===== config.mk =====
export PLATFORM = asap7
export DESIGN_NAME = fixed_rrelu_backward_flat
export DESIGN_NICKNAME = d
export VERILOG_FILES = /design/src/rtl/fixed_rrelu_backward_if.sv /design/src/rtl/fixed_rrelu_backward.sv /design/src/flat_wrapper.sv
export SDC_FILE = /design/constraint.sdc
export NUM_CORES = 1
export LEC_CHECK = 0
export BUFFER_PORTS_ARGS = -buffer_cell BUFx2_ASAP7_75t_R
export CAP_MARGIN = 30
export CORE_MARGIN = 1.5
export CORE_UTILIZATION = 55
export CORNER = WC
export CTS_CLUSTER_DIAMETER = 50
export DETAILED_ROUTE_END_ITERATION = 10
export PLACE_DENSITY = 0.77
export RECOVER_POWER = 100
export SKIP_CTS_REPAIR_TIMING = 1
export SYNTH_ARGS = -nofsm -noshare
export SYNTH_HDL_FRONTEND = slang
export SYNTH_SLANG_ARGS = --single-unit

===== constraint.sdc =====
# times in ps, capacitances in fF
create_clock -name clk -period 519 [get_ports clk]
set_input_delay 0 -clock clk [delete_from_list [all_inputs] [get_ports clk]]
set_output_delay 0 -clock clk [all_outputs]
set_load 0.5 [all_outputs]

===== src/rtl/fixed_rrelu_backward_if.sv =====
// Stream bundle for the RReLU backward block: forward-input stream, upstream
// gradient stream and the registered downstream gradient stream with last marker.
interface fixed_rrelu_backward_if #(
    parameter int W = 8,
    parameter int P = 1
);
    logic [P-1:0][W-1:0] fwd_in_0;
    logic                fwd_in_0_valid;
    logic                fwd_in_0_ready;

    logic [P-1:0][W-1:0] grad_in_0;
    logic                grad_in_0_valid;
    logic                grad_in_0_ready;

    logic [P-1:0][W-1:0] grad_out_0;
    logic                grad_out_0_valid;
    logic                grad_out_0_ready;
    logic                grad_out_0_last;

    modport slave (
        input  fwd_in_0, fwd_in_0_valid,
        output fwd_in_0_ready,
        input  grad_in_0, grad_in_0_valid,
        output grad_in_0_ready,
        output grad_out_0, grad_out_0_valid, grad_out_0_last,
        input  grad_out_0_ready
    );

    modport master (
        output fwd_in_0, fwd_in_0_valid,
        input  fwd_in_0_ready,
        output grad_in_0, grad_in_0_valid,
        input  grad_in_0_ready,
        input  grad_out_0, grad_out_0_valid, grad_out_0_last,
        output grad_out_0_ready
    );
endinterface


===== src/rtl/fixed_rrelu_backward.sv =====
// Fixed-point RReLU backward pass: forward-input signs are queued as masks and
// joined with gradient beats. Define FIXED_RRELU_BACKWARD_SAT_EN to saturate the slope path.
module fixed_rrelu_backward #(
    parameter int DATA_IN_0_PRECISION_0       = 8,
    parameter int DATA_IN_0_PRECISION_1       = 3,
    parameter int DATA_IN_0_TENSOR_SIZE_DIM_0 = 8,
    parameter int DATA_IN_0_TENSOR_SIZE_DIM_1 = 1,
    parameter int DATA_IN_0_PARALLELISM_DIM_0 = 1,
    parameter int DATA_IN_0_PARALLELISM_DIM_1 = 1,
    parameter logic [DATA_IN_0_PRECISION_0-1:0] NEGATIVE_SLOPE = 8'd2,
    parameter int MASK_FIFO_DEPTH             = 4
) (
    input  logic                   clk,
    input  logic                   rst,
    fixed_rrelu_backward_if.slave  bus
);

    localparam int W     = DATA_IN_0_PRECISION_0;
    localparam int F     = DATA_IN_0_PRECISION_1;
    localparam int P     = DATA_IN_0_PARALLELISM_DIM_0 * DATA_IN_0_PARALLELISM_DIM_1;
    localparam int BEATS = (DATA_IN_0_TENSOR_SIZE_DIM_0 * DATA_IN_0_TENSOR_SIZE_DIM_1) / P;
    localparam int AW    = $clog2(MASK_FIFO_DEPTH);
    localparam int CW    = (BEATS > 1) ? $clog2(BEATS) : 1;

    localparam logic [AW:0]   PTR_ONE   = (AW+1)'(1);
    localparam logic [CW-1:0] BEAT_ONE  = CW'(1);
    localparam logic [CW-1:0] BEAT_LAST = CW'(BEATS - 1);

    // Mask FIFO state
    logic [P-1:0] mask_mem [MASK_FIFO_DEPTH];
    logic [AW:0]  wr_ptr_q, wr_ptr_d;
    logic [AW:0]  rd_ptr_q, rd_ptr_d;
    logic         mask_full;
    logic         mask_empty;
    logic [P-1:0] mask_in;
    logic [P-1:0] mask_rd;

    // Output stage state
    logic [P-1:0][W-1:0] data_q, data_d;
    logic                valid_q, valid_d;
    logic [CW-1:0]       beat_q, beat_d;

    logic                push;
    logic                pop;
    logic                out_fire;
    logic                grad_ready;
    logic [P-1:0][W-1:0] result;

    // Extra pointer bit distinguishes full from empty when the indices coincide.
    assign mask_empty = (wr_ptr_q == rd_ptr_q);
    assign mask_full  = (wr_ptr_q[AW] != rd_ptr_q[AW]) &&
                        (wr_ptr_q[AW-1:0] == rd_ptr_q[AW-1:0]);

    assign grad_ready = !mask_empty && (!valid_q || bus.grad_out_0_ready);
    assign push       = bus.fwd_in_0_valid && !mask_full;
    assign pop        = bus.grad_in_0_valid && grad_ready;
    assign out_fire   = valid_q && bus.grad_out_0_ready;

    assign bus.fwd_in_0_ready   = !mask_full;
    assign bus.grad_in_0_ready  = grad_ready;
    assign bus.grad_out_0       = data_q;
    assign bus.grad_out_0_valid = valid_q;
    assign bus.grad_out_0_last  = valid_q && (beat_q == BEAT_LAST);

    generate
        for (genvar gi = 0; gi < P; gi++) begin : g_mask
            // Zero takes the slope, matching the forward activation's condition.
            assign mask_in[gi] = bus.fwd_in_0[gi][W-1] || (bus.fwd_in_0[gi] == '0);
        end
    endgenerate

    always_ff @(posedge clk) begin
        if (push) begin
            mask_mem[wr_ptr_q[AW-1:0]] <= mask_in;
        end
    end

    // Asynchronous read so the popped mask pairs with the gradient accepted this cycle.
    assign mask_rd = mask_mem[rd_ptr_q[AW-1:0]];

    generate
        for (genvar gi = 0; gi < P; gi++) begin : g_elem
            logic signed [2*W-1:0] prod;
            logic        [W-1:0]   slope_val;

            assign prod = $signed(bus.grad_in_0[gi]) * $signed(NEGATIVE_SLOPE);

`ifdef FIXED_RRELU_BACKWARD_SAT_EN
            localparam logic signed [2*W-1:0] SAT_MAX = {{(W+1){1'b0}}, {(W-1){1'b1}}};
            localparam logic signed [2*W-1:0] SAT_MIN = {{(W+1){1'b1}}, {(W-1){1'b0}}};
            logic signed [2*W-1:0] shifted;

            assign shifted = prod >>> F;

            always_comb begin
                if (shifted > SAT_MAX) begin
                    slope_val = SAT_MAX[W-1:0];
                end else if (shifted < SAT_MIN) begin
                    slope_val = SAT_MIN[W-1:0];
                end else begin
                    slope_val = shifted[W-1:0];
                end
            end
`else
            assign slope_val = W'(prod >>> F);
`endif

            assign result[gi] = mask_rd[gi] ? slope_val : bus.grad_in_0[gi];
        end
    endgenerate

    always_comb begin
        wr_ptr_d = wr_ptr_q;
        rd_ptr_d = rd_ptr_q;
        data_d   = data_q;
        valid_d  = valid_q;
        beat_d   = beat_q;

        if (push) begin
            wr_ptr_d = wr_ptr_q + PTR_ONE;
        end
        if (pop) begin
            rd_ptr_d = rd_ptr_q + PTR_ONE;
        end

        // A new beat can only load when the register is empty or draining.
        if (pop) begin
            data_d  = result;
            valid_d = 1'b1;
        end else if (bus.grad_out_0_ready) begin
            valid_d = 1'b0;
        end

        if (out_fire) begin
            beat_d = (beat_q == BEAT_LAST) ? '0 : beat_q + BEAT_ONE;
        end
    end

    always_ff @(posedge clk or negedge rst) begin
        if (!rst) begin
            wr_ptr_q <= '0;
            rd_ptr_q <= '0;
            data_q   <= '0;
            valid_q  <= 1'b0;
            beat_q   <= '0;
        end else begin
            wr_ptr_q <= wr_ptr_d;
            rd_ptr_q <= rd_ptr_d;
            data_q   <= data_d;
            valid_q  <= valid_d;
            beat_q   <= beat_d;
        end
    end

endmodule

===== src/flat_wrapper.sv =====
// flat-port wrapper written by rule: the top's interface ports become plain ports
module fixed_rrelu_backward_flat 
#(
    parameter int DATA_IN_0_PRECISION_0       = 8,
    parameter int DATA_IN_0_PRECISION_1       = 3,
    parameter int DATA_IN_0_TENSOR_SIZE_DIM_0 = 8,
    parameter int DATA_IN_0_TENSOR_SIZE_DIM_1 = 1,
    parameter int DATA_IN_0_PARALLELISM_DIM_0 = 1,
    parameter int DATA_IN_0_PARALLELISM_DIM_1 = 1,
    parameter logic [DATA_IN_0_PRECISION_0-1:0] NEGATIVE_SLOPE = 8'd2,
    parameter int MASK_FIFO_DEPTH             = 4
)
  (clk, rst, bus_fwd_in_0, bus_fwd_in_0_valid, bus_fwd_in_0_ready, bus_grad_in_0, bus_grad_in_0_valid, bus_grad_in_0_ready, bus_grad_out_0, bus_grad_out_0_valid, bus_grad_out_0_last, bus_grad_out_0_ready);
  fixed_rrelu_backward_if bus_i ();
  input  logic clk;
  input  logic rst;
  input wire logic [$bits(bus_i.fwd_in_0)-1:0] bus_fwd_in_0;
  input wire logic [$bits(bus_i.fwd_in_0_valid)-1:0] bus_fwd_in_0_valid;
  output wire logic [$bits(bus_i.fwd_in_0_ready)-1:0] bus_fwd_in_0_ready;
  input wire logic [$bits(bus_i.grad_in_0)-1:0] bus_grad_in_0;
  input wire logic [$bits(bus_i.grad_in_0_valid)-1:0] bus_grad_in_0_valid;
  output wire logic [$bits(bus_i.grad_in_0_ready)-1:0] bus_grad_in_0_ready;
  output wire logic [$bits(bus_i.grad_out_0)-1:0] bus_grad_out_0;
  output wire logic [$bits(bus_i.grad_out_0_valid)-1:0] bus_grad_out_0_valid;
  output wire logic [$bits(bus_i.grad_out_0_last)-1:0] bus_grad_out_0_last;
  input wire logic [$bits(bus_i.grad_out_0_ready)-1:0] bus_grad_out_0_ready;
  assign bus_i.fwd_in_0 = bus_fwd_in_0;
  assign bus_i.fwd_in_0_valid = bus_fwd_in_0_valid;
  assign bus_fwd_in_0_ready = bus_i.fwd_in_0_ready;
  assign bus_i.grad_in_0 = bus_grad_in_0;
  assign bus_i.grad_in_0_valid = bus_grad_in_0_valid;
  assign bus_grad_in_0_ready = bus_i.grad_in_0_ready;
  assign bus_grad_out_0 = bus_i.grad_out_0;
  assign bus_grad_out_0_valid = bus_i.grad_out_0_valid;
  assign bus_grad_out_0_last = bus_i.grad_out_0_last;
  assign bus_i.grad_out_0_ready = bus_grad_out_0_ready;
  fixed_rrelu_backward #(.DATA_IN_0_PRECISION_0(DATA_IN_0_PRECISION_0), .DATA_IN_0_PRECISION_1(DATA_IN_0_PRECISION_1), .DATA_IN_0_TENSOR_SIZE_DIM_0(DATA_IN_0_TENSOR_SIZE_DIM_0), .DATA_IN_0_TENSOR_SIZE_DIM_1(DATA_IN_0_TENSOR_SIZE_DIM_1), .DATA_IN_0_PARALLELISM_DIM_0(DATA_IN_0_PARALLELISM_DIM_0), .DATA_IN_0_PARALLELISM_DIM_1(DATA_IN_0_PARALLELISM_DIM_1), .NEGATIVE_SLOPE(NEGATIVE_SLOPE), .MASK_FIFO_DEPTH(MASK_FIFO_DEPTH)) u_core (.clk(clk), .rst(rst), .bus(bus_i));
endmodule

==> flow_summary_export.csv, run 1 <==
group,metric,value,unit
sta,hold_violations,1,
placed_design,pre_cts_slack,97.0,ps
route,drc,0,
sta,setup_ws,75.2,ps
route,wl_per_cell,1.51,um
die,core-area,34.0,um^2
route,viasPerCell,5.76,
route,wl_m4,33,um
sta,max_slew_margin,52.8,%
grt,grt_pass1_wl,557,um
sta,rsz0062_at_grt,"false",
synthesis,avgSynthCellArea,0.157,um^2
route,drtPass1Iterations,3,
layout,nNetsFinal,219,
grt,use_m4,2.74,%
route,ant_nets,0,
grt,grt_overflow,0,
sta,finClkSkew,7.37,ps
sta,whs,-0.219,ps
synthesis,synth_top_area_share,34.0,%
layout,finalInstanceArea,25.4,um^2
cts,htreeDepth,1,
grt,grt_max_degree,21,
die,ios,33,
worst_setup_path,required,564,ps
sta,finalCritPeriodShare,85.5,%
synthesis,ys_warn_count,1,
die,die_x,9.04,um
status,failed_checks,"hold timing",
synthesis,yosysMostFrequentCell,"DFFASRHQNx1",
grt,grt_util_m2,10.3,%
worst_setup_path,cp_max_fo,20,
placed_design,dpl.hpwl,283,um
worst_setup_path,crit_arrival,489,ps
grt,grt_use_m3,11.2,%
placed_design,place.port_buffers,32,
worst_hold_path,worstHoldPathType,"input port to async pin",
worst_setup_path,crit_type,"flip-flop to flip-flop",
route,wl_m2,126,um
synthesis,synth_flop_cell,"DFFASRHQNx1",
power,leakage,220,nW
synthesis,synth_top_area_cell,"DFFASRHQNx1",
synthesis,ys_top_cells_by_area,"DFFASRHQNx1 (34%), OA31x2 (7.6%), DFFHQNx1 (5.8%), OA21x2 (5.1%), INVx1 (3.7%)",
sta,setup_tns,0,ps
die,dieArea,81.7,um^2
die,rows,21,
flow_run,cap_violations,0,
route,m3_length,181,um
grt,grt_use_total,5.42,%
placed_design,place_area,23.5,um^2
cts,clock_latency,72,ps
route,num_vias,1377,
power,ir_worst_vdd,3.52,mV
cts,clockRootBuffer,"BUFx2",
sta,min_period,444,ps
worst_setup_path,start_kind,"flip-flop",
route,drtIter0Drc,16,
worst_setup_path,cp-end-kind,"flip-flop",
die,start_util,59.1,%
cts,clock-sinks,22,
status,status,"finished, violations left",
synthesis,ys_seq_area_share,39.8,%
sta,drv_slew,0,
layout,drive_gt1_share,49.2,%
route,drt_wl_total,360,um
die,die_h,9.04,um
synthesis,yosys_register_bits,22,
synthesis,synth_cell_types,28,
cts,clockBufferDepth,2,
synthesis,async_flop_share,81.8,%
sta,timing.fmax,2250,MHz
cts,cts_inserted_buffers,3,
synthesis,synth_area,20.1,um^2
placed_design,gp_congestion,0.487,
grt,grt_pass1_vias,1244,
synthesis,ys_top_cells_by_count,"DFFASRHQNx1 (18), INVx1 (17), OA21x2 (10)",
synthesis,netlist_instances,128,
layout,antenna_cells,0,
power,power_density,10700,nW/um^2
sta,setup_viol,0,
sta,worst_slew_pin_slew,151,ps
cts,cts_tree,"built",
cts,clk_pin_slew_worst_paths,59,ps
grt,busiest_layer,"M3",
layout,area_growth,26.4,%
-- cell families (layout without fill, tap and decap cells) --
group / count (synthesis) / after routing / share of synthesized area [%]
flops: 22 / 22 / 39.8
compound gates: 31 / 31 / 24.2
simple gates: 37 / 37 / 16.6
buf+inv: 25 / 77 / 9.30
xor+xnor: 12 / 12 / 9.95
other cells: 1 / 18 / 0.218
-- routing by layer --
metal  vias up  share of wire (%)
M7           -                  0
M4          21                9.2
M5           0                5.3
M3          72                 50
M1         539                  -
M2         745                 35
M6           0                  0
-- placed cells by master, fill, tap and decap left out --
master	Yosys	layout
DFFASRHQNx1	18	18
XNOR2x1	3	3
OR4x1	3	3
OR2x2	1	1
AND4x1	0	1
OR3x2	1	1
XOR2x2	4	4
OA31x2	7	7
AOI211x1	2	2
NOR2x1	2	2
DFFHQNx1	4	4
BUFx2	1	58
AND2x2	7	7
BUFx8	0	1
OA21x2	10	10
AND3x1	7	7
XOR2x1	2	2
INVx2	1	1
INVx1	17	17
OR3x1	7	7
AO211x2	2	2
AO31x2	2	2
AOI22x1	3	3
TIEHIx1	1	18
OAI21x1	5	5
NAND2x1	8	8
XNOR2x2	3	3
-- power by group --
part | total, W | switching, W | internal (W)
clock network | 0.0000215 | 0.0000118 | 0.00000973
registers | 0.0000959 | 0.0000226 | 0.0000732
logic | 0.000154 | 0.0000667 | 0.0000871
total | 0.000271 | 0.000101 | 0.000170
-- state kept, by name (all words and copies together) (netlist names) --
name and count:
u_core.beat_q 3, u_core.mask_mem 4, u_core.wr_ptr_q 3, u_core.bus.grad_out_0_valid 1, u_core.bus.grad_out_0 8, u_core.rd_ptr_q 3
-- area by class of cell --
cell class | count | area (um^2)
sequential | 22 | 7.99
tie | 18 | 0.787
clock buffer | 4 | 0.394
tap | 42 | 1.22
timing repair buffer | 55 | 4.01
inverter | 18 | 0.802
multi-input combinational | 80 | 10.2
fill | 177 | 8.62
-- worst max-delay path, stage by stage (launching register included) --
cell,delay (ps)
DFFASRHQNx1,145
XNOR2x1,61
AO31x2,100
OA31x2,78
BUFx2,28
-- worst paths after layout --
| kind | startpoint | endpoint | slack [ps] | depth (start not counted) |
|---|---|---|---|---|
| setup / recovery | u_core.wr_ptr_q[1] | u_core.bus.grad_out_0[4] | 75 | 4 |
| hold / removal | rst | u_core.bus.grad_out_0[5] | -0.2 | 4 |
| setup reg to reg | u_core.wr_ptr_q[1] | u_core.bus.grad_out_0[4] | 75 | 4 |
| hold reg to reg | u_core.mask_mem[0] | u_core.mask_mem[0] | 83 | 1 |
| max in group asynchronous | rst | u_core.bus.grad_out_0[2] | 479 | 4 |
| min in group clk | bus_grad_in_0[5] | u_core.bus.grad_out_0[5] | 3 | 4 |
-- per-stage QoR --
step	std cells	power [W]	util, %	hold WS [ps]
after detailed placement	214	0.000245	69.0	25.3
after global routing	239	0.000282	74.6	-1.66
after floorplan	145	0.000231	-	-28.2
final	239	0.000271	74.6	-0.219
after global placement	214	0.000241	69.0	24.7
after CTS	218	0.000266	70.2	-67.0
No activity file was read; power rests on OpenSTA's default activity.
==> run 2: changes to the inputs <==
--- a/config.mk
+++ b/config.mk
@@ -5,14 +5,15 @@
 export SDC_FILE = /design/constraint.sdc
 export NUM_CORES = 1
 export LEC_CHECK = 0
+export ABC_AREA = 1
 export BUFFER_PORTS_ARGS = -buffer_cell BUFx2_ASAP7_75t_R
 export CAP_MARGIN = 30
-export CORE_MARGIN = 1.5
+export CORE_MARGIN = 1.2
 export CORE_UTILIZATION = 55
 export CORNER = WC
 export CTS_CLUSTER_DIAMETER = 50
 export DETAILED_ROUTE_END_ITERATION = 10
-export PLACE_DENSITY = 0.77
+export PLACE_DENSITY = 0.85
 export RECOVER_POWER = 100
 export SKIP_CTS_REPAIR_TIMING = 1
 export SYNTH_ARGS = -nofsm -noshare
==> run 2 against run 1 <==
Critical path depth increased by 1. The run now ends clean. Sequential cell count unchanged. Sequential share of layout area decreased by 3.4 points. Utilization decreased by 2.9 points. Die area decreased by 4.2%. Critical path type unchanged. Worst setup slack got worse by 3.0 ps. Via count increased by 12%. Synthesized area increased by 14%.
==> flow_summary_export.csv, run 2 <==
group,metric,value,unit
status,status,"finished clean",
worst_setup_path,crit_arrival,490,ps
placed_design,dpl.hpwl,290,um
power,total_power,0.000284,W
worst_setup_path,cp-end-kind,"flip-flop",
synthesis,netlist_instances,174,
layout,seqCellArea,7.99,um^2
flow_run,cap_violations,0,
layout,final_core_util,71.8,%
grt,grt_max_degree,19,
worst_hold_path,worstHoldPathType,"input port to async pin",
sta,finalCritPeriodShare,86.1,%
synthesis,synth_cell_types,24,
cts,clockRootBuffer,"BUFx2",
layout,antenna_cells,0,
cts,cts_inserted_buffers,3,
route,drc,0,
layout,final_cell_mix,"BUFx2 (59), INVx1 (40), OAI21x1 (32)",
layout,fillers,213,
placed_design,gp_congestion,0.512,
synthesis,synth_flop_cell,"DFFASRHQNx1",
cts,clockBufferDepth,2,
synthesis,async_flop_share,81.8,%
route,drt_wl_total,368,um
sta,max_slew_margin,34.7,%
worst_setup_path,cp_max_fo,11,
cts,clk_pin_slew_worst_paths,57,ps
layout,layout_commonest_cell,"BUFx2",
sta,setup_tns,0,ps
synthesis,synth_top_area_cell,"DFFASRHQNx1",
die,start_util,57.8,%
die,rows,23,
route,drtIter0Drc,47,
sta,finClkSkew,6.98,ps
worst_setup_path,crit_type,"flip-flop to flip-flop",
layout,nNetsFinal,265,
layout,multi_input_area,12.0,um^2
route,drtPass1Iterations,2,
grt,grt_use_total,5.87,%
sta,min_period,447,ps
sta,worst_slew_pin_slew,209,ps
synthesis,ys_top_cells_by_area,"DFFASRHQNx1 (30%), OAI21x1 (16%), INVx1 (7.6%), NOR2x1 (6.1%), DFFHQNx1 (5.1%)",
sta,rsz0062_at_grt,"false",
route,viasPerCell,5.35,
die,core-area,39.6,um^2
layout,area_growth,24.2,%
cts,cts_tree,"built",
power,ir_worst_vdd,3.15,mV
die,die_h,8.85,um
synthesis,avgSynthCellArea,0.131,um^2
layout,drive_gt1_share,30.5,%
worst_setup_path,start_kind,"flip-flop",
sta,timing.fmax,2240,MHz
synthesis,yosysMostFrequentCell,"INVx1",
route,num_vias,1546,
cts,htreeDepth,1,
route,wl_per_cell,1.27,um
die,die_x,8.85,um
cts,clock-sinks,22,
synthesis,synth_top_area_share,29.8,%
sta,drv_slew,0,
power,power_density,10000,nW/um^2
cts,clock_latency,71,ps
layout,largest_register_ffs,8,
sta,hold_violations,0,
grt,grt_pass1_vias,1405,
grt,grt_overflow,0,
placed_design,place.port_buffers,32,
grt,grt_pass1_wl,602,um
sta,setup_viol,0,
synthesis,yosys_register_bits,22,
die,ios,33,
route,ant_nets,0,
worst_setup_path,required,563,ps
synthesis,ys_seq_area_share,34.9,%
synthesis,ys_warn_count,1,
synthesis,ys_top_cells_by_count,"INVx1 (40), OAI21x1 (32), DFFASRHQNx1 (18)",
die,dieArea,78.3,um^2
power,leakage,245,nW
synthesis,synth_area,22.9,um^2
-- run 2: changes by cell type after synthesis, moves of 7 or more --
| cell | previous run | this run |
|---|---|---|
| AOI21x1 | 0 | 10 |
| INVx1 | 17 | 40 |
| NOR2x1 | 2 | 16 |
| NOR3x1 | 0 | 7 |
| OA21x2 | 10 | 0 |
| OA31x2 | 7 | 0 |
| OAI21x1 | 5 | 32 |
-- run 2: area by class of cell --
| cell class | count | share of cell area [%] |
|---|---|---|
| repair buffers | 56 | 14.4 |
| inverters | 41 | 6.37 |
| well taps | 46 | 4.72 |
| tie cells | 18 | 2.77 |
| flip-flops and latches | 22 | 28.1 |
| multi-input cells | 102 | 42.2 |
| clock buffers | 4 | 1.39 |
-- run 2: critical path, stage by stage (launching register included) --
cell,delay [ps]
DFFASRHQNx1,166
XOR2x1,59
NOR2x1,36
AOI21x1,39
NAND2x1,81
OAI21x1,38
-- run 2: logic make-up after synthesis --
family                 share of synthesized area [%]
other                                          0.191
XOR/XNOR                                        8.54
AO/OA/AOI/OAI                                   21.4
AND/OR/NAND/NOR                                 22.8
buffers and inverters                           12.2
flip-flops                                      34.9
-- run 2: worst paths after layout --
check,from,to,slack (ps),cells after the start
worst max-delay path,u_core.rd_ptr_q[0],u_core.bus.grad_out_0[2],72,5
worst min-delay path,rst,u_core.beat_q[1],0.7,4
worst max register to register,u_core.rd_ptr_q[0],u_core.bus.grad_out_0[2],72,5
worst min register to register,u_core.mask_mem[2],u_core.mask_mem[2],93,3
max in group asynchronous,rst,u_core.rd_ptr_q[0],479,4
min in group clk,bus_grad_in_0[3],u_core.bus.grad_out_0[1],6,6
-- run 2: stage by stage --
stage	hold slack, ps	instances	instance area [um^2]	setup slack, ps
2_1_floorplan	-28.2	191	23.6	145
3_3_place_gp	23.6	262	26.4	91.2
3_5_place_dp	24.1	262	26.4	86.0
4_1_cts	-69.0	266	26.8	80.4
5_1_grt	0.865	289	28.4	47.6
6_report	0.663	289	28.4	72.2
-- run 2: per-layer routing --
layer	track usage, %	wire length (um)
M2	13.3	139
M3	11.1	181
M4	2.59	29
M5	1.65	17
M6	0	0
M7	0	0
-- run 2: where the power goes --
part | total [W] | leakage, nW | internal (W) | switching [W]
Clock | 0.0000214 | 6.13 | 0.00000973 | 0.0000116
Combinational | 0.000175 | 185 | 0.0000768 | 0.0000980
Sequential | 0.0000874 | 54.2 | 0.0000695 | 0.0000179
Total | 0.000284 | 245 | 0.000156 | 0.000128
==> run 3: changes to the inputs <==
==> constraint.sdc (replaced) <==
# times in ps, capacitances in fF
create_clock -name clk -period 420 [get_ports clk]
set_input_delay 0 -clock clk [delete_from_list [all_inputs] [get_ports clk]]
set_output_delay 0 -clock clk [all_outputs]
set_load 0.5 [all_outputs]
==> run 3 against run 2 <==
Total power grew 22%. Utilization is 0.074 points higher. Via count rose by 2.2%. Sequential power rose by 17%. Die area unchanged. Critical path depth rose by 1. Clock-buffer cell count stayed put. First-iteration DRC count decreased by 53%. Worst hold slack worse by 0.12 ps. Highest routed layer unchanged. Sequential cell count unchanged.
==> flow_summary_export.csv, run 3 (synthesis results as in run 2) <==
group,metric,value,unit
status,status,"finished clean",
placed_design,place_area,26.8,um^2
layout,area_growth,24.3,%
worst_setup_path,r2r_start,"u_core.rd_ptr_q[1]",
cts,clockRootBuffer,"BUFx2",
sta,hold_violations,0,
worst_hold_path,worstHoldPathType,"input port to flip-flop",
sta,worst_slew_pin_slew,196,ps
route,ant_nets,0,
sta,max_slew_margin,38.8,%
worst_hold_path,worstHoldEndpoint,"u_core.bus.grad_out_0_valid",
route,drt_wl_total,370,um
cts,clock_latency,69,ps
grt,grt_use_total,5.71,%
worst_setup_path,required,458,ps
power,sw_frac_of_total,45.6,%
layout,fillers,220,
die,die_x,8.85,um
route,wl_per_cell,1.28,um
grt,grt_pass1_wl,598,um
worst_setup_path,ff2ff_path_depth,6,
cts,cts_inserted_buffers,3,
sta,setup_tns,0,ps
sta,finalCritPeriodShare,94.8,%
worst_hold_path,min_from,"bus_grad_out_0_ready",
placed_design,place.port_buffers,32,
power,switching_power,0.000158,W
layout,layout_commonest_cell,"BUFx2",
power,leakage,245,nW
power,ir_worst_vdd,4.19,mV
sta,timing.fmax,2510,MHz
route,drtPass1Iterations,3,
sta,rsz0062_at_grt,"false",
die,die_h,8.85,um
cts,htreeDepth,1,
layout,antenna_cells,0,
cts,cts_tree,"built",
worst_setup_path,cp-end-kind,"flip-flop",
layout,drive_gt1_share,30.9,%
route,drtIter0Drc,22,
cts,clk_pin_slew_worst_paths,56,ps
layout,nNetsFinal,265,
die,rows,23,
die,core-area,39.6,um^2
power,power_density,12200,nW/um^2
worst_setup_path,cp_max_fo,7,
route,num_vias,1580,
sta,min_period,398,ps
sta,setup_viol,0,
power,total_power,0.000346,W
worst_setup_path,crit_type,"flip-flop to flip-flop",
route,viasPerCell,5.47,
power,clock_power_share,6.3,%
worst_setup_path,start_kind,"flip-flop",
worst_setup_path,crit_arrival,436,ps
die,start_util,57.8,%
cts,clock-sinks,22,
grt,grt_max_degree,19,
worst_setup_path,timing.rr.end,"u_core.bus.grad_out_0[0]",
die,dieArea,78.3,um^2
route,drc,0,
placed_design,gp_congestion,0.502,
grt,grt_pass1_vias,1448,
sta,finClkSkew,6.41,ps
power,seqPwrFrac,29.6,%
power,p_comb_share,64.2,%
worst_setup_path,rrSetupSlack,22,ps
grt,grt_overflow,0,
cts,clockBufferDepth,2,
layout,largest_register_ffs,8,
placed_design,dpl.hpwl,289,um
layout,final_cell_mix,"BUFx2 (59), INVx1 (40), OAI21x1 (32)",
sta,drv_slew,0,
power,internal-power,0.000188,W
die,ios,33,
layout,finalInstanceArea,28.4,um^2
worst_hold_path,hold_depth,5,
flow_run,cap_violations,0,
==> run 3: cell type report <==
| cell class | count | area (um^2) | share of cell area (%) |
|---|---|---|---|
| multi-input cells | 102 | 12.1 | 42.4 |
| flip-flops and latches | 22 | 7.99 | 28.1 |
| repair buffers | 56 | 4.16 | 14.6 |
| tie cells | 18 | 0.787 | 2.77 |
| clock buffers | 4 | 0.292 | 1.03 |
| well taps | 46 | 1.34 | 4.72 |
| inverters | 41 | 1.81 | 6.36 |
==> run 3: per-stage QoR <==
stage	hold slack [ps]	worst slack, ps	util (%)	instances
2_1_floorplan	-28.2	46.4	-	191
3_3_place_gp	24.0	32.3	67.7	266
3_5_place_dp	25.5	28.6	67.7	266
4_1_cts	-65.6	20.3	68.4	270
5_1_grt	0.536	4.91	71.8	289
6_report	0.545	22.0	71.8	289
==> run 3: worst max path at each step <==
stage,start,end,slack (ps),cells after the start
after CTS,u_core.rd_ptr_q[1],u_core.bus.grad_out_0[5],20,6
after detailed placement,u_core.rd_ptr_q[1],u_core.bus.grad_out_0[5],29,6
final,u_core.rd_ptr_q[1],u_core.bus.grad_out_0[0],22,6
after global routing,u_core.rd_ptr_q[1],u_core.bus.grad_out_0[6],5,6
after global placement,u_core.rd_ptr_q[1],u_core.bus.grad_out_0[3],32,6
after floorplan,u_core.rd_ptr_q[0],u_core.bus.grad_out_0[5],46,9
==> run 3: routing by layer <==
layer  vias to the layer above  GRT usage, %  wire length (um)
M1                         645             -                 -
M2                         844          13.0               141
M3                          74          11.0               181
M4                          17          2.17                31
M5                           0          1.71                15
M6                           0             0                 0
M7                           -             0                 0
==> run 3: worst max-delay path, cell delays in order, from the launching register on <==
cell and delay [ps]:
DFFASRHQNx1 143, INVx1 58, AOI21x1 32, BUFx2 58, NOR3x1 29, NOR2x1 26, OAI21x1 20
==> run 3: power by group through the flow <==
stage / Clock (W) / Combinational, W / Sequential [W]
final: 0.0000217 / 0.000222 / 0.000102
after global routing: 0.0000232 / 0.000236 / 0.000104
after CTS: 0.0000219 / 0.000223 / 0.000103
after detailed placement: 0 / 0.000222 / 0.000104
after global placement: 0 / 0.000220 / 0.000104
after floorplan: 0 / 0.000200 / 0.0000999
